`config.mk`:
```
export PLATFORM = ihp-sg13g2
export DESIGN_NAME = bsg_alu_pipelined
export DESIGN_NICKNAME = d
export VERILOG_FILES = /design/src/rtl/bsg_alu_pkg.sv /design/src/rtl/bsg_alu_core.sv /design/src/rtl/bsg_alu_pipelined.sv
export SDC_FILE = /design/constraint.sdc
export NUM_CORES = 1
export LEC_CHECK = 0
export BUFFER_PORTS_ARGS = -buffer_cell sg13g2_buf_2
export CORE_ASPECT_RATIO = 0.5
export CORE_UTILIZATION = 32
export DETAILED_ROUTE_END_ITERATION = 7
export GPL_ROUTABILITY_DRIVEN = 0
export GPL_TIMING_DRIVEN = 0
export PLACE_DENSITY = 0.45
export RECOVER_POWER = 100
export SYNTH_ARGS = -nofsm -noshare
export SYNTH_HDL_FRONTEND = slang
export SYNTH_HIERARCHICAL = 1
export SYNTH_SLANG_ARGS = --single-unit
export TNS_END_PERCENT = 1
```
`constraint.sdc`:
```
create_clock -name clk_i -period 4 [get_ports clk_i]
set_input_delay 0.8 -clock clk_i [delete_from_list [all_inputs] [get_ports clk_i]]
set_output_delay 0.8 -clock clk_i [all_outputs]
set_load 0.02 [all_outputs]
```
`src/rtl/bsg_alu_pkg.sv`:
```
// bsg_alu_pkg: op codes and flag bundle shared by the pipelined ALU and its core
package bsg_alu_pkg;
  typedef enum logic [2:0] {
    OP_AND  = 3'b000,
    OP_XOR  = 3'b001,
    OP_NAND = 3'b010,
    OP_ADD  = 3'b011,
    OP_SUB  = 3'b100,
    OP_OR   = 3'b101,
    OP_SLT  = 3'b110,
    OP_ACC  = 3'b111
  } bsg_alu_op_e;
  typedef struct packed {
    logic zero;
    logic carry;
    logic overflow;
  } bsg_alu_flags_s;
endpackage

```
`src/rtl/bsg_alu_core.sv`:
```
// bsg_alu_core: combinational 8-op ALU with one adder shared by ADD/SUB/ACC
module bsg_alu_core
  import bsg_alu_pkg::*;
#(
  parameter int width_p = 32
) (
  input  bsg_alu_op_e          op_i,
  input  logic [width_p-1:0]   a_i,
  input  logic [width_p-1:0]   b_i,
  input  logic [width_p-1:0]   acc_i,
  output logic [width_p-1:0]   data_o,
  output bsg_alu_flags_s       flags_o
);
  logic [width_p-1:0] b_eff;
  logic [width_p:0]   sum;
  logic               arith;
  always_comb begin
    b_eff = op_i == OP_SUB ? ~b_i : op_i == OP_ACC ? acc_i : b_i;
    sum   = {1'b0, a_i} + {1'b0, b_eff} + {{width_p{1'b0}}, op_i == OP_SUB};
    arith = op_i inside {OP_ADD, OP_SUB, OP_ACC};
    case (op_i)
      OP_AND:  data_o = a_i & b_i;
      OP_XOR:  data_o = a_i ^ b_i;
      OP_NAND: data_o = ~(a_i & b_i);
      OP_OR:   data_o = a_i | b_i;
      OP_SLT:  data_o = {{(width_p-1){1'b0}}, $signed(a_i) < $signed(b_i)};
      default: data_o = sum[width_p-1:0];
    endcase
    flags_o.zero     = data_o == '0;
    flags_o.carry    = arith & sum[width_p];
    flags_o.overflow = arith & (a_i[width_p-1] == b_eff[width_p-1])
                             & (sum[width_p-1] != a_i[width_p-1]);
  end
endmodule

```
`src/rtl/bsg_alu_pipelined.sv`:
```
// bsg_alu_pipelined: two-stage ALU, valid/ready in, valid/yumi out, with accumulator
module bsg_alu_pipelined
  import bsg_alu_pkg::*;
#(
  parameter int width_p = 32
) (
  input  logic                clk_i,
  input  logic                reset_n_i,
  input  logic                v_i,
  output logic                ready_o,
  input  bsg_alu_op_e         op_i,
  input  logic [width_p-1:0]  a_i,
  input  logic [width_p-1:0]  b_i,
  input  logic                acc_clear_i,
  output logic                v_o,
  output logic [width_p-1:0]  data_o,
  output logic                zero_o,
  output logic                carry_o,
  output logic                overflow_o,
  input  logic                yumi_i
);
  logic               s0_v_q, s0_v_d, s1_v_q, s1_v_d;
  bsg_alu_op_e        op_q;
  logic [width_p-1:0] a_q, b_q, data_q, acc_q, acc_d, acc_eff, res;
  bsg_alu_flags_s     flags_q, flags;
  logic               s1_en, move, accept;
  assign s1_en   = !s1_v_q | yumi_i;
  assign move    = s0_v_q & s1_en;
  assign ready_o = !s0_v_q | s1_en;
  assign accept  = v_i & ready_o;
  // a clear in the same cycle as an ACC move is seen by that ACC
  assign acc_eff = acc_clear_i ? '0 : acc_q;
  assign acc_d   = (move && op_q == OP_ACC) ? res : acc_eff;
  assign s0_v_d  = accept | (s0_v_q & !move);
  assign s1_v_d  = move | (s1_v_q & !yumi_i);
  bsg_alu_core #(.width_p(width_p)) core (
    .op_i    (op_q),
    .a_i     (a_q),
    .b_i     (b_q),
    .acc_i   (acc_eff),
    .data_o  (res),
    .flags_o (flags)
  );
  always_ff @(posedge clk_i or negedge reset_n_i)
    if (!reset_n_i) begin
      s0_v_q  <= 1'b0;
      s1_v_q  <= 1'b0;
      op_q    <= OP_AND;
      a_q     <= '0;
      b_q     <= '0;
      data_q  <= '0;
      flags_q <= '0;
      acc_q   <= '0;
    end else begin
      s0_v_q <= s0_v_d;
      s1_v_q <= s1_v_d;
      acc_q  <= acc_d;
      if (accept) begin
        op_q <= op_i;
        a_q  <= a_i;
        b_q  <= b_i;
      end
      if (move) begin
        data_q  <= res;
        flags_q <= flags;
      end
    end
  assign v_o        = s1_v_q;
  assign data_o     = data_q;
  assign zero_o     = flags_q.zero;
  assign carry_o    = flags_q.carry;
  assign overflow_o = flags_q.overflow;
endmodule

```
==> results of run 1 <==
cell type report:
cell class / count / area, sq um
buffer: 149 / 1400
clock buffer: 49 / 2220
clock inverter: 8 / 43.5
fill: 4115 / 38000
inverter: 73 / 401
multi-input combinational: 1135 / 12600
sequential: 136 / 6660
timing repair buffer: 323 / 2810
report_power, final:
part | internal (uW) | switching [uW]
Sequential | 2210 | 115
Combinational | 1080 | 1700
Clock | 1780 | 627
Total | 5070 | 2440
metal layers:
layer	vias up	global-route usage
Metal2	6103	0.219
Metal4	36	0.00525
Metal1	6163	-
Metal5	-	0.00304
Metal3	558	0.195
critical path: stages:
cell and delay [ps]:
sg13g2_buf_16 70, sg13g2_buf_16 70, sg13g2_nor2b_1 100, sg13g2_nand3b_1 130, sg13g2_o21ai_1 130, sg13g2_a221oi_1 230, sg13g2_a221oi_1 130, sg13g2_or4_1 240
sg13g2_a21o_1 170, sg13g2_buf_8 100, sg13g2_a21oi_2 100, sg13g2_a21o_1 130, sg13g2_buf_4 120, sg13g2_a21oi_2 70, sg13g2_mux2_1 160, sg13g2_nor4_2 250
sg13g2_nand4_1 320, sg13g2_nor4_2 210, sg13g2_nand4_1 280, sg13g2_nor4_2 160, sg13g2_mux2_1 140
placed cells by master, fill, tap and decap left out, types with 28 or more instances in the layout:
cell type	netlist	routed
sg13g2_nor3_1	52	48
sg13g2_nand2b_1	28	28
sg13g2_nor2b_1	42	33
sg13g2_nand3_1	45	45
sg13g2_o21ai_1	166	166
sg13g2_xnor2_1	45	45
sg13g2_buf_2	19	128
sg13g2_a221oi_1	51	51
sg13g2_mux2_1	136	136
sg13g2_inv_1	72	79
sg13g2_buf_1	110	299
sg13g2_nand2_1	106	104
sg13g2_buf_16	4	52
sg13g2_a22oi_1	40	40
sg13g2_nor2_1	95	94
sg13g2_dfrbpq_1	136	135
sg13g2_a21oi_1	113	103
path summary, 6_finish.rpt:
| check | start | cells past startpoint | slack, ps | end |
|---|---|---|---|---|
| worst max register to register | op_q[0] | 23 | 160 | zero_o |
| max in group asynchronous | reset_n_i | 6 | 2050 | acc_q[22] |
| worst min-delay path | data_o[3] | 1 | 310 | data_o[3] |
| min in group asynchronous | reset_n_i | 3 | 1090 | acc_q[31] |
| worst min register to register | data_o[3] | 1 | 310 | data_o[3] |
| worst max-delay path | acc_clear_i | 21 | 60 | zero_o |
registers in the layout, indices dropped and copies added (netlist names):
name,flops
op_q,3
data_o,32
acc_q,32
overflow_o,1
a_q,32
carry_o,1
v_o,1
b_q,32
zero_o,1
s0_v_q,1
stage by stage:
stage / std cells / hold slack [ps]
6_report: 1873 / 309
2_1_floorplan: 1493 / 284
4_1_cts: 1806 / 315
5_1_grt: 1873 / 324
3_3_place_gp: 1600 / 307
3_5_place_dp: 1714 / 309
timing repair:
action                                  4_1_cts  5_1_grt
endpoints found under the setup margin       17        1
gates resized for setup                      65       73
pin swaps                                    29       46
setup buffers                                35       67
cells by family (layout without fill, tap and decap cells):
family                 count (synthesis)  count (layout)  synth area share
buffers and inverters                222             602            0.0883
multiplexers                         143             143             0.125
flip-flops                           136             136             0.318
AO/OA/AOI/OAI                        398             398             0.195
XOR/XNOR                              54              54            0.0375
AND/OR/NAND/NOR                      540             540             0.237
==> flow_summary.html, run 1 <==
<table>
<tr><th>Metric</th><th>Value</th></tr>
<tr><th colspan="2">Timing</th></tr>
<tr><td>Clock period minus final worst setup slack</td><td>3940 ps</td></tr>
<tr><td>Setup slack of the critical path after layout</td><td>around 59 ps</td></tr>
<tr><td>Slew at the pin closest to its max-slew limit</td><td>between 400 and 500 ps</td></tr>
<tr><td>Portion of the clock cycle consumed by the worst path in the final layout</td><td>0.985</td></tr>
<tr><td>Maximum clock rate</td><td>254 MHz</td></tr>
<tr><td>Total negative setup slack</td><td>0 ps</td></tr>
<tr><td>Max transition margin</td><td>0.829</td></tr>
<tr><td>Final Hold Vio Count</td><td>0</td></tr>
<tr><td>Final slew viol count</td><td>0</td></tr>
<tr><td>Pins over their fanout limit</td><td>1</td></tr>
<tr><td>Setup violators final</td><td>0</td></tr>
<tr><td>Worst clock skew on the final layout</td><td>approximately 18 ps</td></tr>
<tr><td>Unrepaired setup endpoints after global routing</td><td>true</td></tr>
<tr><th colspan="2">Global routing</th></tr>
<tr><td>Vias in the first global route</td><td>between 10,000 and 15,000</td></tr>
<tr><td>Initial antenna violation count</td><td>0</td></tr>
<tr><td>Wire length of the first global-routing pass</td><td>approximately 100,000 microns</td></tr>
<tr><td>Total Routing Usage GR</td><td>0.105</td></tr>
<tr><td>GR Overflow Total</td><td>0</td></tr>
<tr><td>Largest net degree at the start of global routing</td><td>17</td></tr>
<tr><th colspan="2">Cells and area</th></tr>
<tr><td>Post-layout instance area</td><td>roughly 26,000 sq um</td></tr>
<tr><td>Final #Nets</td><td>around 1,900</td></tr>
<tr><td>Share of layout cells above drive strength 1</td><td>0.153</td></tr>
<tr><td>Area Growth Syn to Fin</td><td>25.0%</td></tr>
<tr><td>Antenna cell count</td><td>0</td></tr>
<tr><td>Post-route core utilization</td><td>0.408</td></tr>
<tr><th colspan="2">Logic synthesis</th></tr>
<tr><td>Top-count cell post-synth</td><td>sg13g2_o21ai_1</td></tr>
<tr><td>Cell types with the highest counts after synthesis</td><td>166 x sg13g2_o21ai_1, 136 x sg13g2_dfrbpq_1, 136 x sg13g2_mux2_1</td></tr>
<tr><td>Largest cells by area after synthesis</td><td>sg13g2_dfrbpq_1 32%, sg13g2_mux2_1 12%, sg13g2_o21ai_1 7.2%</td></tr>
<tr><td>Ys flop type</td><td>sg13g2_dfrbpq_1</td></tr>
<tr><td>Cell area after synthesis</td><td>approximately 21,000 sq um</td></tr>
<tr><td>Instance count of the mapped netlist</td><td>around 1,500</td></tr>
<tr><td>Post-synthesis area per instance</td><td>approximately 14 sq um</td></tr>
<tr><td>Post-synth cell types</td><td>39</td></tr>
<tr><td>#FFs+latches synth</td><td>around 140</td></tr>
<tr><td>Area share of the largest cell type after synthesis</td><td>0.318</td></tr>
<tr><td>Cell taking the most area after synthesis</td><td>sg13g2_dfrbpq_1</td></tr>
<tr><td>Synth Warn #</td><td>4</td></tr>
<tr><td>Synthesized net count</td><td>roughly 1,600</td></tr>
<tr><td>Share of the yosys chip area belonging to registers</td><td>0.318</td></tr>
<tr><th colspan="2">Clocking</th></tr>
<tr><td>Num CTS Buffers</td><td>49</td></tr>
<tr><td>Deepest clock path buffer count</td><td>3</td></tr>
<tr><td>Clock transition at the register clock pins on the worst setup and hold paths after CTS</td><td>around 20 ps</td></tr>
<tr><td>TritonCTS clock tree</td><td>built</td></tr>
<tr><td>Skew-Pair Late Insertion Delay</td><td>roughly 310 ps</td></tr>
<tr><td>Max H-tree Level</td><td>5</td></tr>
<tr><td>Clock tree root buffer cell</td><td>sg13g2_buf_16</td></tr>
<tr><td>TritonCTS Sinks</td><td>around 140</td></tr>
<tr><td>Number of buffers added to fix hold violations after cts</td><td>0</td></tr>
<tr><th colspan="2">Power</th></tr>
<tr><td>Total Power</td><td>7520 uW</td></tr>
<tr><td>Worst VDD drop</td><td>between 4 and 5 mV</td></tr>
<tr><td>Pwr per Cell Area</td><td>between 200 and 300 nW/um^2</td></tr>
<tr><td>Leakage dissipation</td><td>~2.5 uW</td></tr>
<tr><th colspan="2">Setup path</th></tr>
<tr><td>Data arrival time of the critical path</td><td>4120 ps</td></tr>
<tr><td>Critical path capture point type</td><td>register</td></tr>
<tr><td>Largest fanout on the critical path</td><td>8</td></tr>
<tr><td>CP Launch Type</td><td>input port</td></tr>
<tr><td>Type of the setup path with the least slack</td><td>input port to register</td></tr>
<tr><td>Required time at the worst-slack endpoint</td><td>4180 ps</td></tr>
<tr><th colspan="2">Drt</th></tr>
<tr><td>Drt pass-1 iters</td><td>5</td></tr>
<tr><td>Total length of routed wires</td><td>between 70,000 and 80,000 microns</td></tr>
<tr><td>Post-detailed-route wirelength per cell</td><td>between 30 and 40 microns</td></tr>
<tr><td>DR vias/cell</td><td>a little under 7</td></tr>
<tr><td>Count of nets left with antenna violations after detail routing</td><td>0</td></tr>
<tr><td>DRC viols</td><td>0</td></tr>
<tr><td>Highest Signal Layer</td><td>Metal5</td></tr>
<tr><td>Metal2 layer wirelength in the final routing</td><td>roughly 30,000 microns</td></tr>
<tr><td>DR vias</td><td>about 13,000</td></tr>
<tr><td>Metal4 WL</td><td>approximately 3500 microns</td></tr>
<tr><td>Detail Route Metal3 WL</td><td>roughly 36,000 microns</td></tr>
<tr><td>DR iter-0 viols</td><td>about 970</td></tr>
<tr><th colspan="2">Placed design</th></tr>
<tr><td>Detailed placer's ending HPWL</td><td>about 56,000 microns</td></tr>
<tr><td>Worst setup slack before clock tree synthesis</td><td>-1180 ps</td></tr>
<tr><td>Instance area at placement</td><td>approximately 23,000 sq um</td></tr>
<tr><td>PortBufs</td><td>107</td></tr>
<tr><th colspan="2">Floorplan</th></tr>
<tr><td>Total die area</td><td>between 80,000 and 90,000 sq um</td></tr>
<tr><td>Initial core utilization</td><td>0.326</td></tr>
<tr><td>Count of pins on the block boundary</td><td>about 110</td></tr>
<tr><td>Area of the core</td><td>around 64,000 sq um</td></tr>
<tr><td>Well-Tap Cells</td><td>0</td></tr>
<tr><td>Die H</td><td>approximately 220 microns</td></tr>
<tr><td>Die outline width</td><td>between 300 and 400 microns</td></tr>
<tr><td>Total number of placement rows</td><td>47</td></tr>
<tr><th colspan="2">Outcome</th></tr>
<tr><td>Failing checks</td><td>max-fanout violations</td></tr>
<tr><td>Result of the run</td><td>finished, violations left</td></tr>
<tr><th colspan="2">Run</th></tr>
<tr><td>Max-cap violations</td><td>0</td></tr>
<tr><th colspan="2">Min path</th></tr>
<tr><td>HP Class</td><td>register to register</td></tr>
</table>
Note: power is estimated with default switching activity, not from simulation.
==> inputs of run 2 (changes only) <==
--- a/config.mk
+++ b/config.mk
@@ -11,6 +11,7 @@
 export DETAILED_ROUTE_END_ITERATION = 7
 export GPL_ROUTABILITY_DRIVEN = 0
 export GPL_TIMING_DRIVEN = 0
+export MAX_ROUTING_LAYER = Metal4
 export PLACE_DENSITY = 0.45
 export RECOVER_POWER = 100
 export SYNTH_ARGS = -nofsm -noshare
==> run 2 against run 1 <==
Effect of this change: the run still ends with max-fanout violations unresolved; via count is 0.37% lower; largest power group unchanged; critical path depth did not move; largest cell class unchanged; sequential share of layout area grew 0.11 points; global-route usage grew 4.1 points; non-clock buffer count is 5 lower; final cell count fell by 0.27%; die area is the same; highest routed layer is now Metal4; clock skew about the same.
==> flow_summary.html, run 2 (synthesis gave the netlist of run 1 again) <==
<table>
<tr><th>Metric</th><th>Value</th></tr>
<tr><th colspan="2">Timing</th></tr>
<tr><td>Clock period minus final worst setup slack</td><td>3880 ps</td></tr>
<tr><td>Max transition margin</td><td>0.826</td></tr>
<tr><td>Slew at the pin closest to its max-slew limit</td><td>approximately 440 ps</td></tr>
<tr><td>Worst clock skew on the final layout</td><td>18.0 ps</td></tr>
<tr><td>Setup slack of the critical path after layout</td><td>about 120 ps</td></tr>
<tr><td>Final Hold Vio Count</td><td>0</td></tr>
<tr><td>Portion of the clock cycle consumed by the worst path in the final layout</td><td>0.969</td></tr>
<tr><td>Maximum clock rate</td><td>~260 MHz</td></tr>
<tr><td>Final slew viol count</td><td>0</td></tr>
<tr><td>Pins over their fanout limit</td><td>1</td></tr>
<tr><td>Unrepaired setup endpoints after global routing</td><td>true</td></tr>
<tr><td>Setup violators final</td><td>0</td></tr>
<tr><th colspan="2">Drt</th></tr>
<tr><td>Count of nets left with antenna violations after detail routing</td><td>0</td></tr>
<tr><td>Drt pass-1 iters</td><td>5</td></tr>
<tr><td>Post-detailed-route wirelength per cell</td><td>~38 microns</td></tr>
<tr><td>Total length of routed wires</td><td>70,100 microns</td></tr>
<tr><td>DRC viols</td><td>0</td></tr>
<tr><td>DR iter-0 viols</td><td>approximately 1,000</td></tr>
<tr><td>DR vias/cell</td><td>6.86</td></tr>
<tr><td>DR vias</td><td>~13,000</td></tr>
<tr><th colspan="2">Run</th></tr>
<tr><td>Max-cap violations</td><td>0</td></tr>
<tr><th colspan="2">Global routing</th></tr>
<tr><td>Most heavily used metal layer in global routing</td><td>Metal2</td></tr>
<tr><td>Initial antenna violation count</td><td>0</td></tr>
<tr><td>Wire length of the first global-routing pass</td><td>100,000 microns</td></tr>
<tr><td>GR Overflow Total</td><td>0</td></tr>
<tr><td>Metal3 Use GR</td><td>0.198</td></tr>
<tr><td>Vias in the first global route</td><td>12,828</td></tr>
<tr><td>Largest net degree at the start of global routing</td><td>17</td></tr>
<tr><td>GR Layer Usage Metal2</td><td>0.222</td></tr>
<tr><td>GR Metal4 Demand/Resource</td><td>0.00245</td></tr>
<tr><td>Total Routing Usage GR</td><td>0.146</td></tr>
<tr><th colspan="2">Clocking</th></tr>
<tr><td>Num CTS Buffers</td><td>49</td></tr>
<tr><td>Deepest clock path buffer count</td><td>3</td></tr>
<tr><td>Number of buffers added to fix hold violations after cts</td><td>0</td></tr>
<tr><td>TritonCTS clock tree</td><td>built</td></tr>
<tr><td>Skew-Pair Late Insertion Delay</td><td>between 300 and 400 ps</td></tr>
<tr><td>Clock tree root buffer cell</td><td>sg13g2_buf_16</td></tr>
<tr><td>Clock transition at the register clock pins on the worst setup and hold paths after CTS</td><td>around 20 ps</td></tr>
<tr><td>TritonCTS Sinks</td><td>136</td></tr>
<tr><td>Max H-tree Level</td><td>5</td></tr>
<tr><th colspan="2">Floorplan</th></tr>
<tr><td>Area of the core</td><td>between 60,000 and 70,000 sq um</td></tr>
<tr><td>Die H</td><td>roughly 220 microns</td></tr>
<tr><td>Initial core utilization</td><td>0.326</td></tr>
<tr><td>Count of pins on the block boundary</td><td>approximately 110</td></tr>
<tr><td>Total die area</td><td>85,600 sq um</td></tr>
<tr><td>Well-Tap Cells</td><td>0</td></tr>
<tr><td>Total number of placement rows</td><td>47</td></tr>
<tr><td>Die outline width</td><td>just under 400 microns</td></tr>
<tr><th colspan="2">Cells and area</th></tr>
<tr><td>Post-route non-filler standard cell count</td><td>around 1,900</td></tr>
<tr><td>Area Growth Syn to Fin</td><td>24.5%</td></tr>
<tr><td>Antenna cell count</td><td>0</td></tr>
<tr><td>Most frequent cells in the layout</td><td>300 x sg13g2_buf_1, 166 x sg13g2_o21ai_1, 136 x sg13g2_mux2_1</td></tr>
<tr><td>Filler Cell Count</td><td>between 4,000 and 5,000</td></tr>
<tr><td>Share of layout cells above drive strength 1</td><td>0.148</td></tr>
<tr><td>Post-layout instance area</td><td>26,000 sq um</td></tr>
<tr><td>Most common cell after layout, fill and taps aside</td><td>sg13g2_buf_1</td></tr>
<tr><td>Final #Nets</td><td>between 1,500 and 2,000</td></tr>
<tr><th colspan="2">Setup path</th></tr>
<tr><td>Register-to-register path setup slack</td><td>between 100 and 150 ps</td></tr>
<tr><td>Critical register-to-register path endpoint</td><td>zero_o</td></tr>
<tr><td>Largest fanout on the critical path</td><td>8</td></tr>
<tr><td>Maximum cell stage delay along the critical path</td><td>just under 300 ps</td></tr>
<tr><td>Data arrival time of the critical path</td><td>just over 4000 ps</td></tr>
<tr><td>Required time at the worst-slack endpoint</td><td>between 4000 and 5000 ps</td></tr>
<tr><td>Critical Path Start</td><td>acc_clear_i</td></tr>
<tr><td>FF-to-FF path depth</td><td>23</td></tr>
<tr><td>Critical-path cell list</td><td>buf_16 -&gt; buf_16 -&gt; nor2b_1 -&gt; and3_2 -&gt; o21ai_1 -&gt; nand4_1 -&gt; a221oi_1 -&gt; or4_1 -&gt; a21o_1 -&gt; buf_8 -&gt; a21oi_2 -&gt; a21o_1 -&gt; buf_4 -&gt; a21oi_2 -&gt; mux2_1 -&gt; nor4_2 -&gt; nand4_1 -&gt; nor4_2 -&gt; nand4_1 -&gt; nor4_2 -&gt; mux2_1</td></tr>
<tr><td>Standard cell with the maximum stage delay on the critical path</td><td>sg13g2_nand4_1</td></tr>
<tr><td>Critical path capture point type</td><td>register</td></tr>
<tr><td>Type of the setup path with the least slack</td><td>input port to register</td></tr>
<tr><td>Setup crit end</td><td>zero_o</td></tr>
<tr><td>CP Launch Type</td><td>input port</td></tr>
<tr><td>Startpoint of the worst register-to-register path</td><td>op_q[2]</td></tr>
<tr><th colspan="2">Power</th></tr>
<tr><td>Pwr per Cell Area</td><td>around 290 nW/um^2</td></tr>
<tr><td>Total Power</td><td>between 7000 and 8000 uW</td></tr>
<tr><td>Cell Int Power</td><td>5060 uW</td></tr>
<tr><td>Worst VDD drop</td><td>4.30 mV</td></tr>
<tr><td>Power share of the clock group</td><td>0.321</td></tr>
<tr><td>Net Sw Frac</td><td>0.325</td></tr>
<tr><td>Net load switching power</td><td>about 2400 uW</td></tr>
<tr><td>Leakage dissipation</td><td>approximately 2.5 uW</td></tr>
<tr><td>Sequential cell fraction of total power</td><td>0.311</td></tr>
<tr><td>Relative contribution of combinational cells to total power</td><td>0.368</td></tr>
<tr><th colspan="2">Placed design</th></tr>
<tr><td>PortBufs</td><td>roughly 110</td></tr>
<tr><td>Instance area at placement</td><td>22,700 sq um</td></tr>
<tr><td>Detailed placer's ending HPWL</td><td>55,800 microns</td></tr>
<tr><td>DP Cell Count</td><td>approximately 1,700</td></tr>
<tr><td>Worst setup slack before clock tree synthesis</td><td>-1180 ps</td></tr>
<tr><th colspan="2">Outcome</th></tr>
<tr><td>Result of the run</td><td>finished, violations left</td></tr>
<tr><td>Failing checks</td><td>max-fanout violations</td></tr>
<tr><th colspan="2">Min path</th></tr>
<tr><td>HP Class</td><td>register to register</td></tr>
</table>
run 2: final cells by class:
| class | count | area [sq um] | share of cell area |
|---|---|---|---|
| clock buffer | 49 | 2220 | 0.0853 |
| sequential | 136 | 6660 | 0.256 |
| timing repair buffer | 318 | 2720 | 0.104 |
| inverter | 73 | 401 | 0.0154 |
| buffer | 149 | 1400 | 0.0536 |
| multi-input combinational | 1135 | 12600 | 0.484 |
| clock inverter | 8 | 43.5 | 0.00167 |
run 2: worst min-delay path by stage:
stage / start / endpoint / slack [ps] / cells past startpoint
floorplan: s0_v_q / v_o / 280 / 1
global placement: a_q[21] / a_q[21] / 310 / 1
detailed placement: data_o[27] / data_o[27] / 310 / 1
CTS: b_q[19] / b_q[19] / 320 / 1
global route: data_o[14] / data_o[14] / 320 / 1
finish: a_q[21] / a_q[21] / 310 / 1
run 2: power by group through the flow:
| stage | clock (uW) | sequential (uW) | combinational (uW) |
|---|---|---|---|
| after floorplan | 0 | 2400 | 1550 |
| after global placement | 0 | 2350 | 2410 |
| after detailed placement | 0 | 2350 | 2520 |
| after CTS | 2440 | 2340 | 2630 |
| after global routing | 2500 | 2360 | 2990 |
| final | 2410 | 2330 | 2760 |
run 2: timing repair:
| item | CTS | global route |
|---|---|---|
| setup buffers | 35 | 62 |
| hold endpoints to repair | 0 | 0 |
| gates resized for setup | 65 | 61 |
| pin swaps | 29 | 43 |
| endpoints found under the setup margin | 17 | 1 |
run 2: worst max-delay path: cells and delay by family:
kind | cells | cell delay (ps)
AND/OR/NAND/NOR | 9 | 1700
multiplexers | 2 | 340
AO/OA/AOI/OAI | 6 | 870
buffers and inverters | 4 | 340
run 2: per-layer routing:
metal | up-vias | wire length, microns
Metal3 | 536 | 36500
Metal2 | 6119 | 30500
Metal4 | 0 | 3130
Metal5 | - | 0
Metal1 | 6157 | -
run 2: per-stage QoR:
step	hold slack [ps]	TNS (ps)	util
floorplan	284	0	-
global placement	307	-6520	0.342
detailed placement	309	-7760	0.354
CTS	315	0	0.398
global route	324	-101	0.406
finish	311	0	0.406
==> inputs of run 3 (changes only) <==
--- a/config.mk
+++ b/config.mk
@@ -12,7 +12,7 @@
 export GPL_ROUTABILITY_DRIVEN = 0
 export GPL_TIMING_DRIVEN = 0
 export MAX_ROUTING_LAYER = Metal4
-export PLACE_DENSITY = 0.45
+export PLACE_DENSITY = 0.59
 export RECOVER_POWER = 100
 export SYNTH_ARGS = -nofsm -noshare
 export SYNTH_HDL_FRONTEND = slang
==> run 3 against run 2 <==
Effect of this change: the run still ends with max-fanout violations unresolved; sequential cell count unchanged; sequential power about the same; wire length down 9.1%; cell area down 0.65%; via count down 0.52%; critical endpoint unchanged; highest routed layer unchanged.
==> flow_summary.html, run 3 (synthesis gave the netlist of run 1 again) <==
<table>
<tr><th>Metric</th><th>Value</th></tr>
<tr><th colspan="2">Outcome</th></tr>
<tr><td>Result of the run</td><td>finished, violations left</td></tr>
<tr><td>Failing checks</td><td>max-fanout violations</td></tr>
<tr><th colspan="2">Setup path</th></tr>
<tr><td>Type of the setup path with the least slack</td><td>input port to register</td></tr>
<tr><td>Critical path capture point type</td><td>register</td></tr>
<tr><td>Data arrival time of the critical path</td><td>4160 ps</td></tr>
<tr><td>Largest fanout on the critical path</td><td>5</td></tr>
<tr><td>Critical Path Start</td><td>acc_clear_i</td></tr>
<tr><td>Startpoint of the worst register-to-register path</td><td>op_q[0]</td></tr>
<tr><td>Required time at the worst-slack endpoint</td><td>4170 ps</td></tr>
<tr><td>CP Launch Type</td><td>input port</td></tr>
<tr><th colspan="2">Timing</th></tr>
<tr><td>Maximum clock rate</td><td>roughly 250 MHz</td></tr>
<tr><td>Clock period minus final worst setup slack</td><td>roughly 4000 ps</td></tr>
<tr><td>Portion of the clock cycle consumed by the worst path in the final layout</td><td>0.996</td></tr>
<tr><td>Max transition margin</td><td>0.832</td></tr>
<tr><td>Setup violators final</td><td>0</td></tr>
<tr><td>Worst clock skew on the final layout</td><td>6.12 ps</td></tr>
<tr><td>Final hold slack</td><td>between 300 and 400 ps</td></tr>
<tr><td>Final Hold Vio Count</td><td>0</td></tr>
<tr><td>Slew at the pin closest to its max-slew limit</td><td>422 ps</td></tr>
<tr><td>Final slew viol count</td><td>0</td></tr>
<tr><td>Pins over their fanout limit</td><td>1</td></tr>
<tr><th colspan="2">Floorplan</th></tr>
<tr><td>Die outline width</td><td>between 300 and 400 microns</td></tr>
<tr><td>Total die area</td><td>85,600 sq um</td></tr>
<tr><td>Count of pins on the block boundary</td><td>~110</td></tr>
<tr><td>Initial core utilization</td><td>0.326</td></tr>
<tr><td>Area of the core</td><td>about 64,000 sq um</td></tr>
<tr><td>Well-Tap Cells</td><td>0</td></tr>
<tr><td>Total number of placement rows</td><td>47</td></tr>
<tr><td>Die H</td><td>216 microns</td></tr>
<tr><th colspan="2">Clocking</th></tr>
<tr><td>Max H-tree Level</td><td>5</td></tr>
<tr><td>Num CTS Buffers</td><td>49</td></tr>
<tr><td>TritonCTS clock tree</td><td>built</td></tr>
<tr><td>Skew-Pair Late Insertion Delay</td><td>290 ps</td></tr>
<tr><td>Deepest clock path buffer count</td><td>3</td></tr>
<tr><td>TritonCTS Sinks</td><td>136</td></tr>
<tr><td>Clock tree root buffer cell</td><td>sg13g2_buf_16</td></tr>
<tr><td>Clock transition at the register clock pins on the worst setup and hold paths after CTS</td><td>~20 ps</td></tr>
<tr><th colspan="2">Drt</th></tr>
<tr><td>DRC viols</td><td>0</td></tr>
<tr><td>DR vias/cell</td><td>between 6 and 7</td></tr>
<tr><td>Detail Route Metal3 WL</td><td>about 31,000 microns</td></tr>
<tr><td>Post-detailed-route wirelength per cell</td><td>between 30 and 40 microns</td></tr>
<tr><td>DR vias</td><td>between 10,000 and 15,000</td></tr>
<tr><td>Metal4 WL</td><td>between 4000 and 5000 microns</td></tr>
<tr><td>DR iter-0 viols</td><td>895</td></tr>
<tr><td>Drt pass-1 iters</td><td>5</td></tr>
<tr><td>Metal2 layer wirelength in the final routing</td><td>roughly 29,000 microns</td></tr>
<tr><td>Total length of routed wires</td><td>63,700 microns</td></tr>
<tr><td>Count of nets left with antenna violations after detail routing</td><td>0</td></tr>
<tr><th colspan="2">Power</th></tr>
<tr><td>Sequential cell fraction of total power</td><td>0.312</td></tr>
<tr><td>Relative contribution of combinational cells to total power</td><td>0.366</td></tr>
<tr><td>Net load switching power</td><td>2400 uW</td></tr>
<tr><td>Pwr per Cell Area</td><td>289 nW/um^2</td></tr>
<tr><td>Leakage dissipation</td><td>roughly 2.6 uW</td></tr>
<tr><td>Worst VDD drop</td><td>between 5 and 6 mV</td></tr>
<tr><td>Net Sw Frac</td><td>0.322</td></tr>
<tr><td>Cell Int Power</td><td>just over 5000 uW</td></tr>
<tr><td>Power share of the clock group</td><td>0.322</td></tr>
<tr><th colspan="2">Global routing</th></tr>
<tr><td>Largest net degree at the start of global routing</td><td>17</td></tr>
<tr><td>GR Overflow Total</td><td>0</td></tr>
<tr><td>Wire length of the first global-routing pass</td><td>92,800 microns</td></tr>
<tr><td>Most heavily used metal layer in global routing</td><td>Metal2</td></tr>
<tr><td>GR Metal4 Demand/Resource</td><td>0.000815</td></tr>
<tr><td>GR Layer Usage Metal2</td><td>0.220</td></tr>
<tr><td>Metal3 Use GR</td><td>0.165</td></tr>
<tr><td>Total Routing Usage GR</td><td>0.132</td></tr>
<tr><td>Vias in the first global route</td><td>about 13,000</td></tr>
<tr><td>Initial antenna violation count</td><td>0</td></tr>
<tr><th colspan="2">Placed design</th></tr>
<tr><td>Detailed placer's ending HPWL</td><td>roughly 50,000 microns</td></tr>
<tr><td>PortBufs</td><td>107</td></tr>
<tr><th colspan="2">Cells and area</th></tr>
<tr><td>Antenna cell count</td><td>0</td></tr>
<tr><td>Share of layout cells above drive strength 1</td><td>0.143</td></tr>
<tr><td>Combined flip-flop and latch cell area</td><td>between 6000 and 7000 sq um</td></tr>
<tr><td>Filler Cell Count</td><td>about 4,000</td></tr>
<tr><td>Post-route core utilization</td><td>0.404</td></tr>
<tr><td>Area Growth Syn to Fin</td><td>23.6%</td></tr>
<tr><td>Final #Nets</td><td>1,916</td></tr>
<tr><td>Most common cell after layout, fill and taps aside</td><td>sg13g2_buf_1</td></tr>
<tr><td>Most frequent cells in the layout</td><td>293 x sg13g2_buf_1, 166 x sg13g2_o21ai_1, 136 x sg13g2_mux2_1, 136 x sg13g2_dfrbpq_1, 115 x sg13g2_buf_2</td></tr>
<tr><td>Area used by multi-input combinational logic</td><td>12,600 sq um</td></tr>
<tr><th colspan="2">Min path</th></tr>
<tr><td>Hold wc startpoint</td><td>s0_v_q</td></tr>
<tr><td>HP Class</td><td>register to register</td></tr>
<tr><th colspan="2">Run</th></tr>
<tr><td>Max-cap violations</td><td>0</td></tr>
</table>
run 3: cell types whose count changed in the layout (fill, tap and decap cells not counted), sizes merged:
| cell | change |
|---|---|
| buf | -18 |
run 3: per-layer routing:
metal,vias up,part of all wire
Metal1,6125,-
Metal2,5979,0.45
Metal3,641,0.48
Metal4,0,0.066
Metal5,-,0
run 3: worst paths after layout:
path,end,slack (ps),cells after the start
min,v_o,300,1
max,zero_o,10,23
max reg2reg,zero_o,100,26
min in group asynchronous,b_q[23],1000,2
min reg2reg,v_o,300,1
max in group asynchronous,acc_q[23],1980,6
run 3: final cells by class:
class / count / area share
Buffer: 149 / 0.0530
Multi-Input combinational cell: 1135 / 0.487
Clock buffer: 49 / 0.0859
Timing Repair Buffer: 300 / 0.0989
Clock inverter: 8 / 0.00168
Sequential cell: 136 / 0.257
Inverter: 73 / 0.0156
run 3: power groups by stage:
stage / Sequential [uW] / Combinational (uW) / Clock, uW
after floorplan: 2400 / 1550 / 0
after global placement: 2350 / 2370 / 0
after detailed placement: 2350 / 2450 / 0
after CTS: 2340 / 2540 / 2420
after global routing: 2360 / 2950 / 2500
final: 2330 / 2740 / 2410
run 3: timing repair:
action / in CTS / in global routing
endpoints found under the hold margin: 0 / 0
hold buffers: 0 / 0
setup buffers: 19 / 60
pin swaps: 19 / 48
endpoints found under the setup margin: 1 / 1
resized for setup: 41 / 77
run 3: worst max-delay path: stages:
cell	delay, ps
sg13g2_buf_16	60
sg13g2_buf_16	70
sg13g2_nor2b_2	60
sg13g2_nand3b_1	110
sg13g2_o21ai_1	120
sg13g2_a221oi_1	280
sg13g2_a221oi_1	90
sg13g2_buf_2	120
sg13g2_or4_1	220
sg13g2_a21o_1	160
sg13g2_buf_8	90
sg13g2_buf_1	90
sg13g2_a21oi_1	140
sg13g2_nor4_1	100
sg13g2_nor4_2	110
sg13g2_a22oi_1	90
sg13g2_buf_4	100
sg13g2_nor4_2	190
sg13g2_nand4_1	280
sg13g2_nor4_2	210
sg13g2_nand4_1	300
sg13g2_nor4_2	190
sg13g2_mux2_1	150
run 3: metrics by stage:
stage          setup TNS [ps]  total power [uW]  std cells  setup slack, ps  area, sq um
3_5_place_dp            -2250              4800       1715             -888        22700
5_1_grt                  -305              7800       1850             -135        25900
3_3_place_gp            -2350              4720       1600             -950        21900
4_1_cts                     0              7300       1791             4.18        25300
2_1_floorplan               0              3950       1493              441        20900
6_report                    0              7480       1850             15.0        25900
